$ cat config.mk
export PLATFORM = ihp-sg13g2
export DESIGN_NAME = col_reduce_array
export DESIGN_NICKNAME = d
export VERILOG_FILES = /design/src/rtl/col_reduce_array.sv
export SDC_FILE = /design/constraint.sdc
export NUM_CORES = 1
export LEC_CHECK = 0
export BUFFER_PORTS_ARGS = -buffer_cell sg13g2_buf_4
export CAP_MARGIN = 5
export CORE_MARGIN = 20
export CORE_UTILIZATION = 47
export DETAILED_ROUTE_END_ITERATION = 16
export HOLD_SLACK_MARGIN = 0.05
export MAX_ROUTING_LAYER = Metal4
export PLACE_DENSITY_LB_ADDON = 0.12
export SKIP_CTS_REPAIR_TIMING = 1
export SLEW_MARGIN = 20
export SYNTH_ARGS = -nofsm -noshare
export SYNTH_HDL_FRONTEND = slang
export SYNTH_SLANG_ARGS = --single-unit
$ cat constraint.sdc
create_clock -name clk -period 0.85 [get_ports clk]
set_input_delay 0.17 -clock clk [delete_from_list [all_inputs] [get_ports clk]]
set_output_delay 0.17 -clock clk [all_outputs]
set_load 0.02 [all_outputs]
$ cat src/rtl/col_reduce_array.sv
// col_reduce_array: 2-stage NPIX-pixel colour quantiser; settings swap only on start-of-frame beats.
// Defining COLRED_SWAP_GB_EN packs output pixels {R,B,G} instead of {R,G,B}.
module col_reduce_array #(
   parameter int NPIX = 2,
   parameter int CW   = 6,
   parameter int KW   = 3
) (
   input  logic                     clk,
   input  logic                     reset,
   input  logic [3*CW*NPIX-1:0]     in_data,
   input  logic                     in_sof,
   input  logic                     in_valid,
   output logic                     in_ready,
   output logic [3*CW*NPIX-1:0]     out_data,
   output logic                     out_sof,
   output logic                     out_valid,
   input  logic                     out_ready,
   input  logic [KW-1:0]            switch_vals,
   input  logic [1:0]               switch_sels,
   input  logic                     change
);
   localparam int PW = 3 * CW;
   localparam int DW = PW * NPIX;
   localparam logic [KW-1:0] CWK = KW'(CW);

   function automatic logic [CW-1:0] quant(input logic [CW-1:0] v, input logic [KW-1:0] k);
      logic [CW-1:0] one;
      one = CW'(1);
      return (k == '0 || k >= CWK) ? v : (v & ~({CW{1'b1}} >> k)) | (one << (CWK - KW'(1) - k));
   endfunction

   function automatic logic [PW-1:0] reduce_pix(input logic [PW-1:0] p, input logic [1:0] sel,
                                                input logic [KW-1:0] k);
      logic [CW-1:0] r, g, b;
      r = (sel == 2'd0 || sel == 2'd1) ? quant(p[3*CW-1:2*CW], k) : p[3*CW-1:2*CW];
      g = (sel == 2'd0 || sel == 2'd2) ? quant(p[2*CW-1:CW], k) : p[2*CW-1:CW];
      b = (sel == 2'd0 || sel == 2'd3) ? quant(p[CW-1:0], k) : p[CW-1:0];
`ifdef COLRED_SWAP_GB_EN
      return {r, b, g};
`else
      return {r, g, b};
`endif
   endfunction

   logic          en, acc, take_sw, take_pend;
   logic          pend_q, pend_d;
   logic [KW-1:0] pend_vals_q, pend_vals_d, act_keep_q, act_keep_d, s1_keep_q, s1_keep_d;
   logic [1:0]    pend_sels_q, pend_sels_d, act_sel_q, act_sel_d, s1_sel_q, s1_sel_d;
   logic          s1_valid_q, s1_valid_d, s1_sof_q, s1_sof_d;
   logic          out_valid_q, out_valid_d, out_sof_q, out_sof_d;
   logic [DW-1:0] s1_data_q, s1_data_d, out_data_q, out_data_d, red;

   assign in_ready  = en;
   assign out_valid = out_valid_q;
   assign out_sof   = out_sof_q;
   assign out_data  = out_data_q;

   always_comb begin
      en          = !out_valid_q || out_ready;
      acc         = in_valid && en;
      // a change arriving with the sof beat bypasses the pending registers
      take_sw     = acc && in_sof && change;
      take_pend   = acc && in_sof && pend_q && !change;
      act_keep_d  = take_sw ? switch_vals : take_pend ? pend_vals_q : act_keep_q;
      act_sel_d   = take_sw ? switch_sels : take_pend ? pend_sels_q : act_sel_q;
      pend_d      = (take_sw || take_pend) ? 1'b0 : change ? 1'b1 : pend_q;
      pend_vals_d = change ? switch_vals : pend_vals_q;
      pend_sels_d = change ? switch_sels : pend_sels_q;
      s1_valid_d  = en ? in_valid : s1_valid_q;
      s1_sof_d    = en ? in_sof : s1_sof_q;
      s1_data_d   = en ? in_data : s1_data_q;
      s1_keep_d   = en ? act_keep_d : s1_keep_q;
      s1_sel_d    = en ? act_sel_d : s1_sel_q;
      red         = '0;
      for (int i = 0; i < NPIX; i++)
         red[PW*i +: PW] = reduce_pix(s1_data_q[PW*i +: PW], s1_sel_q, s1_keep_q);
      out_valid_d = en ? s1_valid_q : out_valid_q;
      out_sof_d   = en ? s1_sof_q : out_sof_q;
      out_data_d  = en ? red : out_data_q;
   end

   always_ff @(posedge clk) begin
      if (!reset) begin
         pend_q      <= 1'b0;
         pend_vals_q <= '0;
         pend_sels_q <= '0;
         act_keep_q  <= '0;
         act_sel_q   <= '0;
         s1_valid_q  <= 1'b0;
         s1_sof_q    <= 1'b0;
         s1_data_q   <= '0;
         s1_keep_q   <= '0;
         s1_sel_q    <= '0;
         out_valid_q <= 1'b0;
         out_sof_q   <= 1'b0;
         out_data_q  <= '0;
      end else begin
         pend_q      <= pend_d;
         pend_vals_q <= pend_vals_d;
         pend_sels_q <= pend_sels_d;
         act_keep_q  <= act_keep_d;
         act_sel_q   <= act_sel_d;
         s1_valid_q  <= s1_valid_d;
         s1_sof_q    <= s1_sof_d;
         s1_data_q   <= s1_data_d;
         s1_keep_q   <= s1_keep_d;
         s1_sel_q    <= s1_sel_d;
         out_valid_q <= out_valid_d;
         out_sof_q   <= out_sof_d;
         out_data_q  <= out_data_d;
      end
   end
endmodule

==> results of run 1 <==
==> path summary, 6_finish.rpt <==
check	from	endpoint	slack, ns	cells past startpoint
setup / recovery	out_valid	in_ready	-0.26	5
hold / removal	change	pend_sels_q[1]	0.08	4
hold reg to reg	out_data[29]	out_data[29]	0.29	2
setup reg to reg	out_valid	out_data[6]	-0.23	9
==> report_power, final <==
group | switching, mW | internal, mW | total, mW
Combinational | 0.606 | 0.715 | 1.32
Clock | 1.11 | 1.58 | 2.69
Sequential | 0.116 | 6.19 | 6.31
==> worst max-delay path, delay by kind of cell, from the launching register on <==
family | cells | cell delay (ns)
buffers and inverters | 4 | 0.28
DFF | 1 | 0.18
and+or+nand+nor | 1 | 0.14
==> sequential cells by signal (all words and copies together), names as in the netlist, 2 cells and up <==
register / count
pend_sels_q: 2
out_data: 36
act_sel_q: 2
s1_keep_q: 3
s1_sel_q: 2
act_keep_q: 3
s1_data_q: 36
pend_vals_q: 3
==> routing by layer <==
metal   part of all wire, %  global-route usage [%]  vias to the layer above  wire length (um)
Metal1                    -                       -                     2295                 -
Metal2                   56                    19.9                     1955             10400
Metal3                   40                    12.5                      111              7410
Metal4                  4.1                   0.156                        0               758
Metal5                    0                       -                        -                 0
==> cell type report <==
class                           count  area [um^2]
Sequential cell                    92         4570
Fill cell                         763         4410
Timing Repair Buffer              242         3530
Multi-Input combinational cell    352         3180
Tie cell                           92          668
Clock buffer                       28          472
Inverter                            8         49.0
Clock inverter                      4         21.8
==> cells by family after synthesis <==
group / share of synthesized area [%]
and+or+nand+nor: 20.5
AOI/OAI and AO/OA: 16.9
buffers and inverters: 6.85
xor gates and xnor gates: 0.356
DFF: 55.3
other: 0.0890
==> layout by cell type (no fill, tap or decap), drive strengths merged <==
master and count:
or3 6, and2 4, nand3 9, xnor2 1, buf 224, and4 7, o21ai 57, dfrbpq 92
or2 3, nor2 22, nand4 10, nor3 12, nand2b 9, nor2b 5, nand2 114, inv 12
a21oi 81, a21o 5, dlygate4sd3 46, a22oi 6, xor2 1, tiehi 92
==> key figures, run 1 <==
Place
  • Placer's final routability congestion estimate: 0.640
  • Dpl ws: -0.180 ns
  • Dpl cell area: 10400 um^2
  • Dpl cells: 723
  • # port buffers: 85
  • Post-DP HPWL: 13600 um

Synthesis
  • Most used DFF post-synth: dfrbpq_1
  • Yosys warnings: 1
  • Post-Synthesis Cells: 493
  • Yosys reg bits: 92
  • Area contributors post-synth: dfrbpq_1 55%, nand2_1 10%, a21oi_1 9.0%
  • Area share of the largest cell type after synthesis: 55.3%
  • Post-synthesis sequential area ratio: 55.3%
  • Commonest cells post-synth: 114 x nand2_1, 92 x dfrbpq_1, 81 x a21oi_1
  • Post-synth cell types: 29
  • Yosys top cell by area: dfrbpq_1
  • Top-count cell post-synth: nand2_1
  • Syn Area/Cell: 16.5 um^2
  • Syn Std Cell Area: 8160 um^2

Outcome
  • Violated checks: fanout limit, setup timing
  • Status: finished, violations left

Drt
  • Routed wire length per instance: 22.7 um
  • Vias after detailed routing: 4361
  • Vias per inst: 5.33
  • Detail Route Antenna Nets: 0
  • Final WL: 18600 um
  • DRT Pass-1 Iters: 4
  • DR DRC count: 0
  • Iteration-0 DRC Markers: 226

Pwr
  • Pwr dens: 826 nW/um^2
  • Pwr Total: 10.3 mW
  • Leakage: 383 nW
  • Maximum vdd drop: 0.0245 V

Floorplan
  • DIE WIDTH: 172 um
  • Die footprint: 29500 um^2
  • Core area: 16900 um^2
  • Row count: 34
  • Tap cells: 0
  • Initial core utilization: 48.3%
  • Num ports: 86
  • Chip height: 172 um

Worst setup path
  • Crit-path cells: nor2b_2 > inv_4 > buf_16 > buf_16 > buf_16
  • Most frequent cell on the critical path: buf_16
  • CP required: 0.68 ns
  • Crit path DAT: 0.94 ns
  • Worst-path fanout max: 6
  • WS Path Type: reg2out
  • CP max-delay cell: dfrbpq_2
  • Slowest cell delay on critical path: 0.18 ns
  • CP endpoint kind: output pin
  • Critical Path Source Type: flop

Timing
  • Max-fanout violation count: 1
  • Skew final: 0.00692 ns
  • Fin. max-slew vios: 0
  • Tightest Pin Transition: 0.245 ns
  • Relative slew slack: 90.2%
  • Hold Slack: 0.0784 ns
  • Final Critical Period: 1.11 ns
  • Max Fclk: 902 MHz
  • RSZ-0062 raised after global routing: true
  • Post-route clock period utilization: 130%
  • Fin. Hold Viols: 0
  • Sum Neg Setup Slack: -10.76 ns
  • Final setup fails: 84
  • Fin worst setup slack: -0.259 ns

GRT
  • Vias in the first global route: 4245
  • Initial antenna violation count: 0
  • Global-route wire length before repair: 26600 um
  • Total congestion overflow: 0
  • Gr usage total: 11.0%
  • Largest net degree at the start of global routing: 17

CTS
  • Max H-tree Level: 4
  • CTS Buf Count: 17
  • Root Driver: buf_4
  • Reg clk slew, reported paths: 0.04 ns
  • Clock tree buffer depth: 2
  • Clock Sinks: 92
  • Clock latency on the worst-skew pair: 0.33 ns
  • CTS tree: built

Finish
  • Final nets: 852
  • Utilization after layout: 73.9%
  • Fraction of layout cells with a size suffix above 1: 26.5%
  • Syn-to-layout area delta: 53.1%
  • Cell Count, Final, Fillers Out: 818
  • # diodes: 0
  • Final instance area: 12500 um^2

Hold path
  • Min-delay worst type: in2reg

Flow run
  • Total of max-cap violations: 0
Power figures use the tool's default switching activity.
==> run 2, diff against run 1 <==
Clock period 0.85 ns to 1.2 ns, I/O delays scaled along.
==> run 2 against run 1 <==
Effect of this change:
- the run still ends with fanout limit, setup timing unresolved
- routed wire length is 11% lower
- die area stayed put
- setup slack better by 0.24 ns
- critical endpoint unchanged
- largest cell class unchanged
==> key figures, run 2 (synthesized netlist as in run 1, its figures left out) <==
Pwr
  • Leakage: 453 nW
  • Pwr Total: 6.91 mW
  • Maximum vdd drop: 0.00762 V
  • Pwr dens: 645 nW/um^2

GRT
  • Total congestion overflow: 0
  • Vias in the first global route: 4082
  • Metal2 Usage GRT: 19.4%
  • Metal4 Resource Use GR: 0%
  • Gr usage total: 10.7%
  • Global-route wire length before repair: 25600 um
  • Largest net degree at the start of global routing: 17
  • Global routing's busiest layer: Metal2
  • Initial antenna violation count: 0
  • Metal3 Use GR: 12.2%

Floorplan
  • Die footprint: 29500 um^2
  • Row count: 34
  • Chip height: 172 um
  • DIE WIDTH: 172 um
  • Tap cells: 0
  • Initial core utilization: 48.3%
  • Core area: 16900 um^2
  • Num ports: 86

CTS
  • Root Driver: buf_4
  • Reg clk slew, reported paths: 0.04 ns
  • Clock tree buffer depth: 2
  • Clock Sinks: 92
  • Clock latency on the worst-skew pair: 0.33 ns
  • Max H-tree Level: 4
  • CTS Buf Count: 17
  • CTS tree: built

Finish
  • Final nets: 769
  • Most frequent cells in the layout: 114 x nand2_1, 92 x dfrbpq_1, 92 x tiehi
  • Syn-to-layout area delta: 31.4%
  • # diodes: 0
  • Most common cell after layout, fill and taps aside: nand2_1
  • Fill cells: 887
  • Fraction of layout cells with a size suffix above 1: 18.5%

Timing
  • Relative slew slack: 88.9%
  • RSZ-0062 raised after global routing: true
  • Max-fanout violation count: 1
  • Post-route clock period utilization: 101%
  • Fin. max-slew vios: 0
  • Fin worst setup slack: -0.0141 ns
  • Skew final: 0.00391 ns
  • Tightest Pin Transition: 0.279 ns
  • Hold Slack: 0.0764 ns
  • Fin. Hold Viols: 0
  • Final Critical Period: 1.21 ns
  • Max Fclk: 824 MHz
  • Final setup fails: 1

Drt
  • Routed wire length per instance: 22.9 um
  • Vias per inst: 5.43
  • Detail Route Antenna Nets: 0
  • WL Metal2: 8610 um
  • Iteration-0 DRC Markers: 175
  • Final WL: 16600 um
  • Metal4 wire length: 570 um
  • DRT Pass-1 Iters: 4
  • Routed wl Metal3: 7380 um
  • DR DRC count: 0
  • Vias after detailed routing: 3934

Worst setup path
  • Worst-path fanout max: 5
  • CP required: 0.96 ns
  • WS Path Type: reg2out
  • Critical Path Source Type: flop
  • CP endpoint kind: output pin
  • Crit path DAT: 0.97 ns

Outcome
  • Status: finished, violations left
  • Violated checks: fanout limit, setup timing

Place
  • # port buffers: 85
  • Placer's final routability congestion estimate: 0.641
  • Post-DP HPWL: 13400 um

Hold path
  • Min-delay worst type: in2reg

Flow run
  • Total of max-cap violations: 0
[run 2: area by class of cell]
class | count | area [um^2] | area share, %
clock inverter | 4 | 21.8 | 0.203
clock buffer | 17 | 392 | 3.66
sequential | 92 | 4510 | 42.0
timing repair buffer | 159 | 2000 | 18.6
inverter | 8 | 49.0 | 0.457
multi-input combinational | 352 | 3080 | 28.8
tie | 92 | 668 | 6.23
[run 2: metal layers]
| layer | up-vias | share of wire, % |
|---|---|---|
| Metal4 | 0 | 3.4 |
| Metal1 | 2117 | - |
| Metal3 | 82 | 45 |
| Metal5 | - | 0 |
| Metal2 | 1735 | 52 |
[run 2: power breakdown]
group | switching (mW) | internal (mW) | total [mW]
logic | 0.370 | 0.332 | 0.702
registers | 0.0821 | 4.36 | 4.44
clock network | 0.748 | 1.01 | 1.76
[run 2: worst max-delay path: stages (launching register included)]
cell and delay, ns:
dfrbpq_1 0.19, nor2b_2 0.17, inv_4 0.06, buf_16 0.08, buf_16 0.07, buf_16 0.07
[run 2: metrics by stage]
step	setup TNS, ns	instances	util [%]	area [um^2]	setup WS, ns
2_1_floorplan	0	584	-	8820	0.290
3_3_place_gp	0	692	59.8	10100	0.113
3_5_place_dp	0	692	59.8	10100	0.0744
4_1_cts	-0.145	713	62.3	10500	-0.145
5_1_grt	-0.142	724	63.4	10700	-0.0812
6_report	-0.0141	724	63.4	10700	-0.0141
[run 2: final timing paths]
check,depth (start not counted),slack [ns],end,start
worst max register to register,9,0.04,out_data[2],out_valid
worst min register to register,2,0.29,s1_data_q[16],s1_data_q[16]
worst max-delay path,5,-0.01,in_ready,out_valid
worst min-delay path,3,0.08,s1_data_q[10],in_data[10]
==> run 3, diff against run 2 <==
Settings changed: CORE_UTILIZATION 47 to 40.
==> run 3 against run 2 <==
Effect of this change:
- clock skew decreased by 0.00086 ns
- combinational power barely moved
- largest cell class unchanged
- non-clock buffer count rose by 7
- utilization down 7.7 points
- critical path depth unchanged
- fmax grew 5.5%
- cell count grew 0.97%
- the flow finishes with violations (fanout limit)
- sequential power about the same
==> key figures, run 3 (synthesized netlist as in run 1, its figures left out) <==
Pwr
  • Sequential share of power: 55.0%
  • Logic gate share of total power: 8.7%
  • Switching Fraction: 17.2%
  • Sw power: 1.39 mW
  • Pwr Total: 8.09 mW
  • Power Internal: 6.70 mW
  • Maximum vdd drop: 0.00819 V
  • Leakage: 628 nW
  • Clock network fraction of total power: 36.3%
  • Pwr dens: 729 nW/um^2

Drt
  • Vias per inst: 5.39
  • Iteration-0 DRC Markers: 148
  • Routed wire length per instance: 23.5 um
  • DR DRC count: 0
  • Detail Route Antenna Nets: 0
  • Final WL: 17200 um
  • Vias after detailed routing: 3939
  • DRT Pass-1 Iters: 4

Finish
  • Multi-input gate area: 3080 um^2
  • Utilization after layout: 55.7%
  • Reg area: 4510 um^2
  • Most frequent cells in the layout: 114 x nand2_1, 92 x tiehi, 91 x dfrbpq_1
  • # diodes: 0
  • Syn-to-layout area delta: 36.1%
  • Final nets: 776
  • Most common cell after layout, fill and taps aside: nand2_1
  • Fraction of layout cells with a size suffix above 1: 17.2%
  • Final instance area: 11100 um^2
  • Fill cells: 1101

CTS
  • Clock tree buffer depth: 2
  • Clock Sinks: 92
  • CTS tree: built
  • Root Driver: buf_8
  • Reg clk slew, reported paths: 0.03 ns
  • Clock latency on the worst-skew pair: 0.29 ns
  • CTS Buf Count: 17
  • Max H-tree Level: 4

Place
  • Post-DP HPWL: 13800 um
  • Dpl cell area: 10200 um^2
  • Placer's final routability congestion estimate: 0.647
  • # port buffers: 85
  • Dpl ws: 0.0744 ns

Worst setup path
  • End of the critical path: in_ready
  • Worst Setup SP: out_valid
  • Crit path DAT: 0.91 ns
  • Bufs and invs on worst path: 4
  • End of the worst register-to-register path: out_data[35]
  • Delay-heaviest family, CP: buffers and inverters
  • Critical Path Source Type: flop
  • Most frequent cell on the critical path: buf_16
  • CP max-delay cell: dfrbpq_2
  • Critical path depth: 5
  • Worst-path fanout max: 5
  • CP endpoint kind: output pin
  • Reg2Reg Depth: 7
  • Crit-path cells: nor2b_2 > inv_4 > buf_8 > buf_16 > buf_16
  • Reg2reg setup slack: 0.11 ns
  • Critical R2R Launch: out_valid
  • CP required: 0.96 ns
  • WS Path Type: reg2out
  • Slowest cell delay on critical path: 0.18 ns

Outcome
  • Status: finished, violations left
  • Violated checks: fanout limit

Timing
  • Final setup fails: 0
  • Post-route clock period utilization: 95.9%
  • Fin worst setup slack: 0.0491 ns
  • RSZ-0062 raised after global routing: true
  • Max Fclk: 869 MHz
  • Max-fanout violation count: 1
  • Final Critical Period: 1.15 ns
  • Skew final: 0.00305 ns
  • Tightest Pin Transition: 0.281 ns
  • Fin. Hold Viols: 0
  • Sum Neg Setup Slack: 0 ns
  • Relative slew slack: 88.8%
  • Fin. max-slew vios: 0

GRT
  • Total congestion overflow: 0
  • Gr usage total: 9.72%
  • Initial antenna violation count: 0
  • Largest net degree at the start of global routing: 17
  • Global-route wire length before repair: 26700 um
  • Vias in the first global route: 4125

Floorplan
  • Initial core utilization: 40.9%
  • Num ports: 86
  • Row count: 37
  • Die footprint: 33400 um^2
  • Core area: 19900 um^2
  • DIE WIDTH: 183 um
  • Chip height: 183 um
  • Tap cells: 0

Flow run
  • Total of max-cap violations: 0

Hold path
  • Min-delay worst type: in2reg
## run 3: worst min path at each step
| stage | from | endpoint | slack (ns) | depth (start not counted) |
|---|---|---|---|---|
| after floorplan | s1_data_q[35] | s1_data_q[35] | 0.27 | 2 |
| after global placement | s1_data_q[11] | s1_data_q[11] | 0.28 | 2 |
| after detailed placement | s1_data_q[34] | s1_data_q[34] | 0.29 | 2 |
| after CTS | reset | out_valid | 0.10 | 3 |
| after global routing | in_data[35] | s1_data_q[35] | 0.1 | 3 |
| final | in_data[28] | s1_data_q[28] | 0.12 | 3 |
## run 3: cell type report
class | count | area share [%]
Sequential cell | 92 | 40.6
Tie cell | 92 | 6.01
Clock inverter | 4 | 0.196
Timing Repair Buffer | 166 | 18.2
Inverter | 8 | 0.441
Clock buffer | 17 | 6.75
Multi-Input combinational cell | 352 | 27.8
## run 3: power groups by stage
stage	logic [mW]	clock network [mW]	registers, mW
detailed placement	0.685	0	4.49
finish	0.701	2.94	4.45
global placement	0.676	0	4.49
global route	0.775	3.10	4.47
CTS	0.690	2.99	4.46
floorplan	0.361	0	4.50
## run 3: per-stage QoR
| step | hold WS [ns] | std cells |
|---|---|---|
| after global placement | 0.282 | 698 |
| after floorplan | 0.273 | 584 |
| after CTS | 0.102 | 719 |
| after global routing | 0.0990 | 731 |
| final | 0.117 | 731 |
| after detailed placement | 0.286 | 698 |
## run 3: worst min-delay path, stage by stage
cell	delay (ns)
buf_4	0.06
nand2_1	0.03
a21oi_1	0.05
## run 3: layer usage
layer / vias to the layer above / global-route usage [%] / wire, um
Metal1: 2140 / - / -
Metal2: 1728 / 18.0 / 9430
Metal3: 71 / 10.9 / 7420
Metal4: 0 / 0 / 333
Metal5: - / - / 0
